[config.mk]
export PLATFORM = ihp-sg13g2
export DESIGN_NAME = addr_mode_engine
export DESIGN_NICKNAME = d
export VERILOG_FILES = /design/src/rtl/am_pkg.sv /design/src/rtl/addr_mode_engine.sv
export SDC_FILE = /design/constraint.sdc
export NUM_CORES = 1
export LEC_CHECK = 0
export BUFFER_PORTS_ARGS = -buffer_cell sg13g2_buf_2
export CAP_MARGIN = 0
export CORE_ASPECT_RATIO = 0.8
export CORE_MARGIN = 35
export CORE_UTILIZATION = 28
export DETAILED_ROUTE_END_ITERATION = 8
export PLACE_DENSITY = 0.48
export SLEW_MARGIN = 10
export SYNTH_ARGS = -nofsm -noshare
export SYNTH_HDL_FRONTEND = slang
export SYNTH_SLANG_ARGS = --single-unit
[constraint.sdc]
create_clock -name clk -period 2.87 [get_ports clk]
set_input_delay 0 -clock clk [delete_from_list [all_inputs] [get_ports clk]]
set_output_delay 0 -clock clk [all_outputs]
set_load 0.02 [all_outputs]
[src/rtl/am_pkg.sv]
// Shared opcode values and FSM state encoding for the addressing-mode engine.
// No logic lives here; everything is imported by addr_mode_engine.
// The STA opcode is always defined; whether it decodes is decided by AM_STA_EN.
package am_pkg;

  // Operation codes
  localparam logic [3:0] OP_MOV = 4'b1011;
  localparam logic [3:0] OP_MVI = 4'b1100;
  localparam logic [3:0] OP_LDA = 4'b1101;
  localparam logic [3:0] OP_STA = 4'b1110;

  // Engine states
  typedef enum logic [2:0] {
    ST_IDLE = 3'd0,
    ST_IMM  = 3'd1,
    ST_MEM  = 3'd2,
    ST_WB   = 3'd3,
    ST_ERR  = 3'd4
  } state_t;

endpackage

[src/rtl/addr_mode_engine.sv]
// Purpose: decode MOV/MVI/LDA (and STA when AM_STA_EN is defined) into register writebacks and memory/immediate requests.
// Latency: MOV writes back 1 cycle after accept; MVI/LDA take 1 + wait cycles + 1; illegal opcodes pulse err 1 cycle after accept.
// Backpressure: in_ready is high only in IDLE; imm_req/mem_req are held until imm_valid/mem_ack, with no timeout.
module addr_mode_engine
  import am_pkg::*;
#(
  parameter int DATA_W   = 16,
  parameter int RA_W     = 3,
  parameter int ACC_ADDR = 0
) (
  input  logic              clk,
  input  logic              rst,
  input  logic              in_valid,
  output logic              in_ready,
  input  logic [3:0]        opcode,
  input  logic [RA_W-1:0]   op1_regaddr,
  input  logic [DATA_W-1:0] op1_data,
  input  logic [DATA_W-1:0] op2_data,
  input  logic [DATA_W-1:0] acc_data,
  output logic              imm_req,
  input  logic              imm_valid,
  input  logic [DATA_W-1:0] imm_data,
  output logic              mem_req,
  output logic              mem_we,
  output logic [DATA_W-1:0] mem_addr,
  output logic [DATA_W-1:0] mem_wdata,
  input  logic [DATA_W-1:0] mem_rdata,
  input  logic              mem_ack,
  output logic              wb_valid,
  output logic [RA_W-1:0]   wb_regaddr,
  output logic [DATA_W-1:0] wb_data,
  output logic              err
);

  state_t            state;
  // Destination register captured at accept; MVI needs it after op1_regaddr may have changed.
  logic [RA_W-1:0]   rd_q;

`ifdef AM_STA_EN
  // Distinguishes a store from a load while waiting in MEM.
  logic              store_q;
  logic              mem_we_q;
  logic [DATA_W-1:0] mem_wdata_q;

  assign mem_we    = mem_we_q;
  assign mem_wdata = mem_wdata_q;
`else
  // Without stores the write side of the memory port is constant.
  logic unused_acc;

  assign mem_we     = 1'b0;
  assign mem_wdata  = '0;
  assign unused_acc = ^acc_data;
`endif

  // Single FSM: every output is a register updated on the transition into the state that owns it.
  always_ff @(posedge clk) begin
    if (rst) begin
      state      <= ST_IDLE;
      in_ready   <= 1'b1;
      imm_req    <= 1'b0;
      mem_req    <= 1'b0;
      mem_addr   <= '0;
      wb_valid   <= 1'b0;
      wb_regaddr <= '0;
      wb_data    <= '0;
      err        <= 1'b0;
      rd_q       <= '0;
`ifdef AM_STA_EN
      store_q     <= 1'b0;
      mem_we_q    <= 1'b0;
      mem_wdata_q <= '0;
`endif
    end else begin
      // Strobes are single-cycle unless a transition below re-asserts them.
      wb_valid <= 1'b0;
      err      <= 1'b0;

      case (state)
        ST_IDLE: begin
          if (in_valid) begin
            in_ready <= 1'b0;
            rd_q     <= op1_regaddr;
            case (opcode)
              OP_MOV: begin
                // Source data is already on hand, so write back immediately.
                state      <= ST_WB;
                wb_valid   <= 1'b1;
                wb_regaddr <= op1_regaddr;
                wb_data    <= op2_data;
              end
              OP_MVI: begin
                state   <= ST_IMM;
                imm_req <= 1'b1;
              end
              OP_LDA: begin
                state    <= ST_MEM;
                mem_req  <= 1'b1;
                mem_addr <= op1_data;
`ifdef AM_STA_EN
                store_q  <= 1'b0;
                mem_we_q <= 1'b0;
`endif
              end
`ifdef AM_STA_EN
              OP_STA: begin
                state       <= ST_MEM;
                mem_req     <= 1'b1;
                mem_addr    <= op1_data;
                store_q     <= 1'b1;
                mem_we_q    <= 1'b1;
                mem_wdata_q <= acc_data;
              end
`endif
              default: begin
                state <= ST_ERR;
                err   <= 1'b1;
              end
            endcase
          end
        end

        ST_IMM: begin
          // Keep requesting until the immediate word shows up.
          if (imm_valid) begin
            state      <= ST_WB;
            imm_req    <= 1'b0;
            wb_valid   <= 1'b1;
            wb_regaddr <= rd_q;
            wb_data    <= imm_data;
          end
        end

        ST_MEM: begin
          // Request fields stay frozen until the ack.
          if (mem_ack) begin
            mem_req <= 1'b0;
`ifdef AM_STA_EN
            if (store_q) begin
              // Stores have no register result; go straight back to IDLE.
              state    <= ST_IDLE;
              in_ready <= 1'b1;
              mem_we_q <= 1'b0;
            end else begin
              state      <= ST_WB;
              wb_valid   <= 1'b1;
              wb_regaddr <= RA_W'(ACC_ADDR);
              wb_data    <= mem_rdata;
            end
`else
            state      <= ST_WB;
            wb_valid   <= 1'b1;
            wb_regaddr <= RA_W'(ACC_ADDR);
            wb_data    <= mem_rdata;
`endif
          end
        end

        ST_WB: begin
          state    <= ST_IDLE;
          in_ready <= 1'b1;
        end

        ST_ERR: begin
          state    <= ST_IDLE;
          in_ready <= 1'b1;
        end

        default: begin
          state    <= ST_IDLE;
          in_ready <= 1'b1;
          imm_req  <= 1'b0;
          mem_req  <= 1'b0;
        end
      endcase
    end
  end

endmodule
==> metrics, run 1 <==
status completed; worst-path fanout max 8; largest family of logic cells by synthesized area compound AO/OA/AOI/OAI gates; Ys Warns 1; CP Capture Type register; Max VDD drop 2.382 mV; clock root buffer buf_8; post-synthesis compound-gate area fraction 27.10%; DR vias 2921; Worst R2R Setup Slack 1.10 ns; ant diodes 0; CP Launch Type register; Top-Level Pins 149; final setup skew 0.002694 ns; largest net degree at the start of global routing 9; RSZ-0062 raised after global routing false; CP peak stage delay 0.26 ns; Lkg Pwr 0.7052 uW; initial antenna violation count 0; Fin. Hold Viols 0; CTS clk-pin slew, worst paths 0.03 ns; Max Root-Sink Buffers 2; die width 222.6 um; Metal3 wire length 7.891 mm; Final period util 61.65%; post-route ant nets 0; Routed Metal4 length 143 um; dominant cell type by area after synthesis dfrbpq_1; Setup violations, final 0; top-count cell post-synth dfrbpq_1; die area 42770 sq um; post-CTS sizing 0; Routed WL 16.27 mm; Worst Slack Setup Final 1.101 ns; H-Tree Depth 3; required time worst endpoint 2.91 ns; Tap Count 0; Setup WS pre-CTS 1.120 ns; Syn Inst Count 349; Layout area overhead 33.97%; area share of and/or/nand/nor cells after synthesis 17.74%; number of distinct library cells after synthesis 28; CTS tree built; DR pass1 iterations 4; multiplexer area fraction after synthesis 0%; dpl hpwl 13.72 mm; ranking of synthesized cells by area dfrbpq_1 43%, a21o_1 8.3%, a22oi_1 7.7%, a221oi_1 5.6%, nand2_1 5.1%; Seq/Total Area, Yosys 43.20%; Max-cap violations 0; Rows 31; Synth top cells by count 46 x dfrbpq_1, 37 x a22oi_1, 37 x nand2_1; Slowest cell on crit path a22oi_1; GRT Total Usage 4.983%; slew margin rel. 87.63%; worst-path cell chain buf_1 -> buf_1 -> nor2b_1 -> a22oi_1 -> buf_1 -> buf_1 -> a22oi_1 -> a221oi_1; vias in the first global route 3140; share of layout cells above drive strength 1 23.49%; Most Frequent Cell on Critical Path buf_1; Yosys top cell area share 43.20%; gpl congestion 0.5523; CTS Buf Count 9; Main synth FF type dfrbpq_1; fmax 0.5652 GHz; Routed wire per std cell 29.85 um; TNS Setup 0 ns; Post-Syn Area per Cell 14.95 sq um; Starting Density 29.27%; clock sinks 46; min-delay worst type in -> reg; first-pass GRT wire length 23.18 mm; crit path time final 1.769 ns; Detailed Route Iter0 Violations 116; WP data arrival 1.80 ns; XOR/XNOR share of the synthesized area 0%; routed vias/inst 5.360; Final nets 637; Metal2 WL 8.233 mm; P per Cell Area 218.5 nW/um^2; chip height 192.1 um; port bufs 115; CORE AREA 17830 sq um; Worst-Margin Slew 0.3101 ns; flops & latches, synth 46; max-slew violation count 0; final global-route overflow total 0; DRC viols 0; Post-Syn Area 5218 sq um; pins over their fanout limit 0; WS Path Type reg -> reg; Worst-Skew Late Latency 0.18 ns; Tot Pwr 1527 uW
==> cells in the final DEF (no fill, tap or decap), types with 2 or more instances in the layout <==
| cell type | instances |
|---|---|
| buf_2 | 115 |
| dfrbpq_1 | 46 |
| tiehi | 46 |
| buf_1 | 41 |
| nand2_1 | 37 |
| a22oi_1 | 37 |
| a21o_1 | 34 |
| inv_1 | 26 |
| nor2b_1 | 23 |
| a21oi_1 | 23 |
| and2_1 | 20 |
| a221oi_1 | 20 |
| tielo | 17 |
| dlygate4sd3_1 | 15 |
| o21ai_1 | 9 |
| buf_8 | 9 |
| nor2_1 | 5 |
| nand2b_1 | 4 |
| nand3_1 | 4 |
| nand4_1 | 3 |
| nor2_2 | 2 |
| nor2b_2 | 2 |
| nor3_1 | 2 |
==> kinds of logic after synthesis <==
| kind of cell | Yosys count |
|---|---|
| DFF | 46 |
| buffers and inverters | 71 |
| other | 2 |
| and+or+nand+nor | 107 |
| AOI/OAI and AO/OA | 123 |
==> where the power goes <==
part           switching (uW)  internal, uW
sequential               8.59           900
combinational             118          98.9
clock                     169           233
total                     295          1230
==> worst max-delay path: cells and delay by family, from the launching register on <==
family	cells	cell delay [ns]
AO/OA/AOI/OAI	3	0.53
AND/OR/NAND/NOR	1	0.06
buffers and inverters	4	0.83
flip-flops	1	0.21
==> per-stage QoR <==
stage,hold slack (ns),std cells,util (%),cell area (sq um)
floorplan,0.1093,410,-,5661
finish,0.007558,545,39.21,6991
global placement,0.1448,519,36.58,6523
global route,0.004102,545,39.21,6991
CTS,0.00001232,544,39.12,6975
detailed placement,0.1449,519,36.58,6523
==> registers in the layout (all words and copies together) (netlist names) <==
register / count
state: 3
imm_req: 1
mem_addr: 16
in_ready: 1
wb_data: 16
rd_q: 3
err: 1
mem_req: 1
wb_valid: 1
wb_regaddr: 3
==> layer usage <==
| metal | track usage, % | vias to the layer above | share of wire [%] |
|---|---|---|---|
| Metal3 | 8.705 | 25 | 49 |
| Metal4 | 0 | 0 | 0.88 |
| Metal1 | - | 1575 | - |
| Metal5 | 0 | - | 0 |
| Metal2 | 11.48 | 1321 | 51 |
==> area by class of cell <==
class	instances	area [sq um]
fill	1172	10840
multi-input combinational	230	2341
sequential	46	2253
timing repair buffer	171	1586
tie	63	457.2
clock buffer	9	212.3
inverter	24	130.6
clock inverter	2	10.89
==> timing repair <==
item | CTS | global route
setup buffers | 0 | 0
hold buffers | 14 | 1
endpoints found under the hold margin | 13 | 1
==> path summary, 6_finish.rpt <==
| path | startpoint | end | depth (start not counted) |
|---|---|---|---|
| max reg2reg | state[2] | wb_regaddr[1] | 8 |
| max | state[2] | wb_regaddr[1] | 8 |
| min reg2reg | mem_addr[10] | mem_addr[10] | 2 |
| min | op1_data[3] | mem_addr[3] | 3 |
(Power assumes the default switching activity.)
==> run 2: changes to the inputs <==
Settings changed: ABC_AREA set to 1, PLACE_DENSITY 0.48 to 0.49.
Clock period 2.87 ns to 1.7 ns, I/O delays scaled along.
==> metrics, run 2 <==
worst-path fanout max 8 (unchanged); TNS Setup 0 ns (unchanged); CP peak stage delay 0.22 ns (-0.04 ns); initial antenna violation count 0 (unchanged); dpl cell area 6164 sq um (-5.5%); CP Capture Type register; Max VDD drop 6.276 mV (+160%); Lkg Pwr 0.6534 uW (-7.3%); commonest non-fill, non-tap cell in the layout buf_2; Setup violations, final 0 (unchanged); gpl congestion 0.5677 (+2.8%); post-route ant nets 0 (unchanged); crit path time final 1.375 ns (-0.3940 ns); Yosys top cell area share 47.66% (+4.5 points); Post-Syn Area per Cell 14.24 sq um (-4.7%); post-CTS sizing 0 (unchanged); hold buffer count at CTS 0 (-14); DRC viols 0 (unchanged); RSZ-0062 raised after global routing false; GRT Total Usage 4.495% (-0.49 points); final global-route overflow total 0 (unchanged); fmax 0.7271 GHz (+29%); final instance area 6387 sq um (-8.6%); largest net degree at the start of global routing 9 (unchanged); CTS Buf Count 9 (unchanged); Post-Syn Area 4728 sq um (-9.4%); Worst-Margin Slew 0.2436 ns (-0.06648 ns); P per Cell Area 441.7 nW/um^2 (+100%); top flop regs mem_addr: 16 flops, wb_data: 16 flops; Buf+Inv Stages, Crit Path 3 (-1); pins over their fanout limit 0 (unchanged); number of distinct library cells after synthesis 24 (-14%); Final nets 604 (-5.2%); Metal2 WL 6.778 mm (-18%); Highest Signal Layer Metal4; max-slew violation count 0 (unchanged); Routed wire per std cell 26.96 um (-9.7%); clock sinks 46 (unchanged); vias in the first global route 2663 (-15%); die width 215.3 um (-3.3%); # fillers 1087 (-7.3%); Main synth FF type dfrbpq_1; flops & latches, synth 46 (unchanged); CORE AREA 16440 sq um (-7.8%); final setup skew 0.006628 ns (+0.003934 ns); Max-cap violations 0 (unchanged); Final period util 80.90% (+19 points); Seq/Total Area, Yosys 47.66% (+4.5 points); min-delay worst type in -> reg; Top-Level Pins 149 (unchanged); die area 40090 sq um (-6.3%); DR vias 2497 (-15%); slew margin rel. 90.28% (+2.7 points); dominant cell type by area after synthesis dfrbpq_1; required time worst endpoint 1.75 ns (-1.16 ns); post-CTS setup buffers 0 (unchanged); fin util 38.85% (-0.36 points); Routed Metal4 length 91 um (-36%); DR pass1 iterations 4 (unchanged); share of layout cells above drive strength 1 34.18% (+11 points); CP Launch Type register; Crit path max-delay family simple AND/OR/NAND/NOR gates; clock root buffer buf_8; Worst R2R Setup Slack 0.32 ns (-0.78 ns); Metal3 wire length 6.933 mm (-12%); worst-path cell chain inv_1 -> nor2_1 -> nand2_2 -> o21ai_1 -> nor2_2 -> buf_4 -> buf_2 -> nand2b_2 -> nand2_2 -> nor2_2; CTS clk-pin slew, worst paths 0.03 ns (about the same); Slowest cell on crit path dfrbpq_1; CTS tree built; top-count cell post-synth dfrbpq_1; Layout area overhead 35.07%; Syn Inst Count 332 (-4.9%); status completed; first-pass GRT wire length 19.14 mm (-17%); most frequent cells in the layout 116 x buf_2, 46 x dfrbpq_1, 46 x tiehi; Fin. Hold Viols 0 (unchanged); chip height 186.2 um (-3.1%); WS Path Type reg -> reg; Ys Warns 1 (unchanged); Max Root-Sink Buffers 2 (unchanged); Detailed Route Iter0 Violations 49 (-58%); Rows 30 (-3.2%); Tap Count 0 (unchanged); WP data arrival 1.43 ns (-0.37 ns); Worst-Skew Late Latency 0.18 ns (about the same); dpl hpwl 11.91 mm (-13%); routed vias/inst 4.877 (-9.0%); ant diodes 0 (unchanged); Routed WL 13.80 mm (-15%); port bufs 115 (unchanged); Synth top cells by count 46 x dfrbpq_1, 39 x inv_1, 33 x a21oi_1, 33 x o21ai_1, 30 x buf_1; Starting Density 28.76% (-0.50 points); H-Tree Depth 3 (unchanged); ranking of synthesized cells by area dfrbpq_1 48%, a21oi_1 6.3%, o21ai_1 6.3%, nor2_2 4.8%, buf_1 4.6%
-- run 2: cell count changes in the layout (fill, tap and decap cells not counted), moves of 15 or more --
cell / delta
a21o_1: -34
a22oi_1: -26
o21ai_1: +24
a221oi_1: -20
and2_1: -19
nor2_2: +19
nor3_1: +19
buf_1: -18
nor2_1: +16
nor2b_1: -16
dlygate4sd3_1: -15
inv_1: +15
-- run 2: report_power, final --
| group | total [uW] | switching, uW | internal, uW |
|---|---|---|---|
| logic | 533 | 320 | 214 |
| registers | 1610 | 29.7 | 1590 |
| clock network | 673 | 280 | 393 |
-- run 2: stage by stage --
| step | power, uW | hold slack (ns) | instances | worst slack (ns) |
|---|---|---|---|---|
| final | 2821 | 0.02538 | 512 | 0.3247 |
| after global routing | 2952 | 0.01650 | 512 | 0.1697 |
| after CTS | 2853 | 0.005766 | 512 | 0.3085 |
| after detailed placement | 2166 | 0.2068 | 501 | 0.3319 |
| after global placement | 2160 | 0.2073 | 501 | 0.3449 |
| after floorplan | 1966 | 0.05872 | 393 | 0.5753 |
-- run 2: metal layers --
metal   up-vias  GRT usage, %
Metal3       22         8.313
Metal5        -             0
Metal4        0             0
Metal1     1392             -
Metal2     1083         9.789
-- run 2: logic make-up (layout without fill, tap and decap cells) --
kind of cell / Yosys count / count (layout) / synth area share (%)
simple gates: 133 / 133 / 26.48
compound gates: 77 / 77 / 15.19
buf+inv: 74 / 193 / 10.36
flops: 46 / 46 / 47.66
other cells: 2 / 63 / 0.3070
-- run 2: final timing paths --
path,from,end,cells past startpoint
max,state[1],wb_data[4],10
min,rst,wb_data[10],2
max reg2reg,state[1],wb_data[4],10
min reg2reg,mem_addr[14],mem_addr[14],2
-- run 2: cell type report --
type	instances	area [sq um]	share of cell area (%)
Multi-Input combinational cell	210	1970	30.85
Clock buffer	9	212.3	3.324
Inverter	40	219.5	3.437
Tie cell	63	457.2	7.159
Timing Repair Buffer	142	1263	19.77
Clock inverter	2	10.89	0.1705
Sequential cell	46	2253	35.28
==> run 3: changes to the inputs <==
Clock period 1.7 ns to 1.4 ns, I/O delays scaled along.
==> metrics, run 3 (synthesis results as in run 2) <==
status completed; CP Capture Type register; TNS Setup 0 ns (unchanged); final setup skew 0.004879 ns (-0.001749 ns); post-CTS sizing 0 (unchanged); Max-cap violations 0 (unchanged); fin util 38.98% (+0.13 points); CTS Buf Count 9 (unchanged); clock root buffer buf_8; CP Launch Type register; vias in the first global route 2763 (+3.8%); Routed wire per std cell 27.13 um (+0.65%); first-pass GRT wire length 19.83 mm (+3.6%); Worst-Skew Late Latency 0.17 ns (about the same); dpl hpwl 12.03 mm (+1.1%); ant diodes 0 (unchanged); Detailed Route Iter0 Violations 78 (+59%); Lkg Pwr 0.6509 uW (-0.38%); die area 40090 sq um (unchanged); routed vias/inst 4.816 (-1.3%); pins over their fanout limit 0 (unchanged); min-delay worst type in -> reg; Worst Hold Margin 0.02602 ns (+0.0006469 ns); Worst Slack Setup Final 0.1459 ns (-0.1788 ns); initial antenna violation count 0 (unchanged); clock sinks 46 (unchanged); Starting Density 28.76% (unchanged); chip height 186.2 um (unchanged); crit path time final 1.254 ns (-0.1212 ns); Routed Metal4 length 3 um (-97%); Max VDD drop 6.878 mV (+9.6%); Metal3 wire length 7.050 mm (+1.7%); Tot Pwr 3434 uW (+22%); commonest non-fill, non-tap cell in the layout buf_2; Final nets 608 (+0.66%); CTS clk-pin slew, worst paths 0.03 ns (about the same); Tap Count 0 (unchanged); DRC viols 0 (unchanged); Final period util 89.58% (+8.7 points); gpl congestion 0.5677 (unchanged); worst-path fanout max 6 (-2); fmax 0.7974 GHz (+9.7%); CTS tree built; port bufs 115 (unchanged); post-route ant nets 0 (unchanged); FF-to-FF Start state[0]; DR pass1 iterations 3 (-1); H-Tree Depth 3 (unchanged); required time worst endpoint 1.46 ns (-0.29 ns); most frequent cells in the layout 120 x buf_2, 46 x dfrbpq_1, 46 x tiehi; Routed WL 14.00 mm (+1.4%); Layout area overhead 35.53%; hold buffer count at CTS 0 (unchanged); Setup WS pre-CTS 0.09796 ns (-0.2339 ns); GRT Total Usage 4.612% (+0.12 points); Hold Path Origin rst; Metal2 WL 6.947 mm (+2.5%); WS Path Type reg -> reg; post-CTS setup buffers 0 (unchanged); max-slew violation count 0 (unchanged); slew margin rel. 90.35% (about the same); largest net degree at the start of global routing 9 (unchanged); final global-route overflow total 0 (unchanged); Worst Setup SP state[0]; WP data arrival 1.31 ns (-0.12 ns); Setup violations, final 0 (unchanged); Max Root-Sink Buffers 2 (unchanged); top flop regs mem_addr: 16 flops, wb_data: 16 flops; RSZ-0062 raised after global routing false; die width 215.3 um (unchanged); P per Cell Area 535.9 nW/um^2 (+21%); share of layout cells above drive strength 1 34.30% (+0.12 points); CORE AREA 16440 sq um (unchanged); DR vias 2485 (-0.48%); Worst-Margin Slew 0.2420 ns (-0.001629 ns); Rows 30 (unchanged); Top-Level Pins 149 (unchanged); Fin. Hold Viols 0 (unchanged)
run 3: critical path, cell delays in order (launching register included):
cell and delay [ns]:
dfrbpq_1 0.23, inv_1 0.10, nor3_1 0.16, buf_2 0.16, nor2_1 0.06, buf_4 0.10
buf_1 0.12, nand2_1 0.05, nand2_1 0.06, nor2_1 0.07, nor3_1 0.04
run 3: metal layers:
layer | GRT usage [%] | vias up | share of wire (%)
Metal1 | - | 1402 | -
Metal2 | 10.04 | 1081 | 50
Metal3 | 8.530 | 2 | 50
Metal4 | 0 | 0 | 0.021
Metal5 | 0 | - | 0
run 3: worst paths after layout:
check                       to  slack [ns]  depth (start not counted)
hold / removal     wb_data[11]        0.03                          2
setup / recovery    wb_data[7]        0.15                         10
setup reg to reg    wb_data[7]        0.15                         10
hold reg to reg   mem_addr[12]        0.28                          2
run 3: power by group:
part | internal, uW | switching (uW) | total [uW]
clock network | 477 | 348 | 826
logic | 262 | 387 | 649
registers | 1920 | 35.0 | 1960
total | 2660 | 770 | 3430
run 3: stage by stage:
step / instances / area [sq um]
finish: 516 / 6408
floorplan: 393 / 5171
detailed placement: 505 / 6178
global placement: 505 / 6178
CTS: 516 / 6401
global route: 516 / 6408
run 3: area by class of cell:
type | count | area (sq um)
clock buffers | 9 | 212.3
clock inverters | 2 | 10.89
fillers | 1109 | 10030
inverters | 40 | 219.5
multi-input cells | 210 | 1970
flip-flops and latches | 46 | 2253
tie cells | 63 | 457.2
repair buffers | 146 | 1285
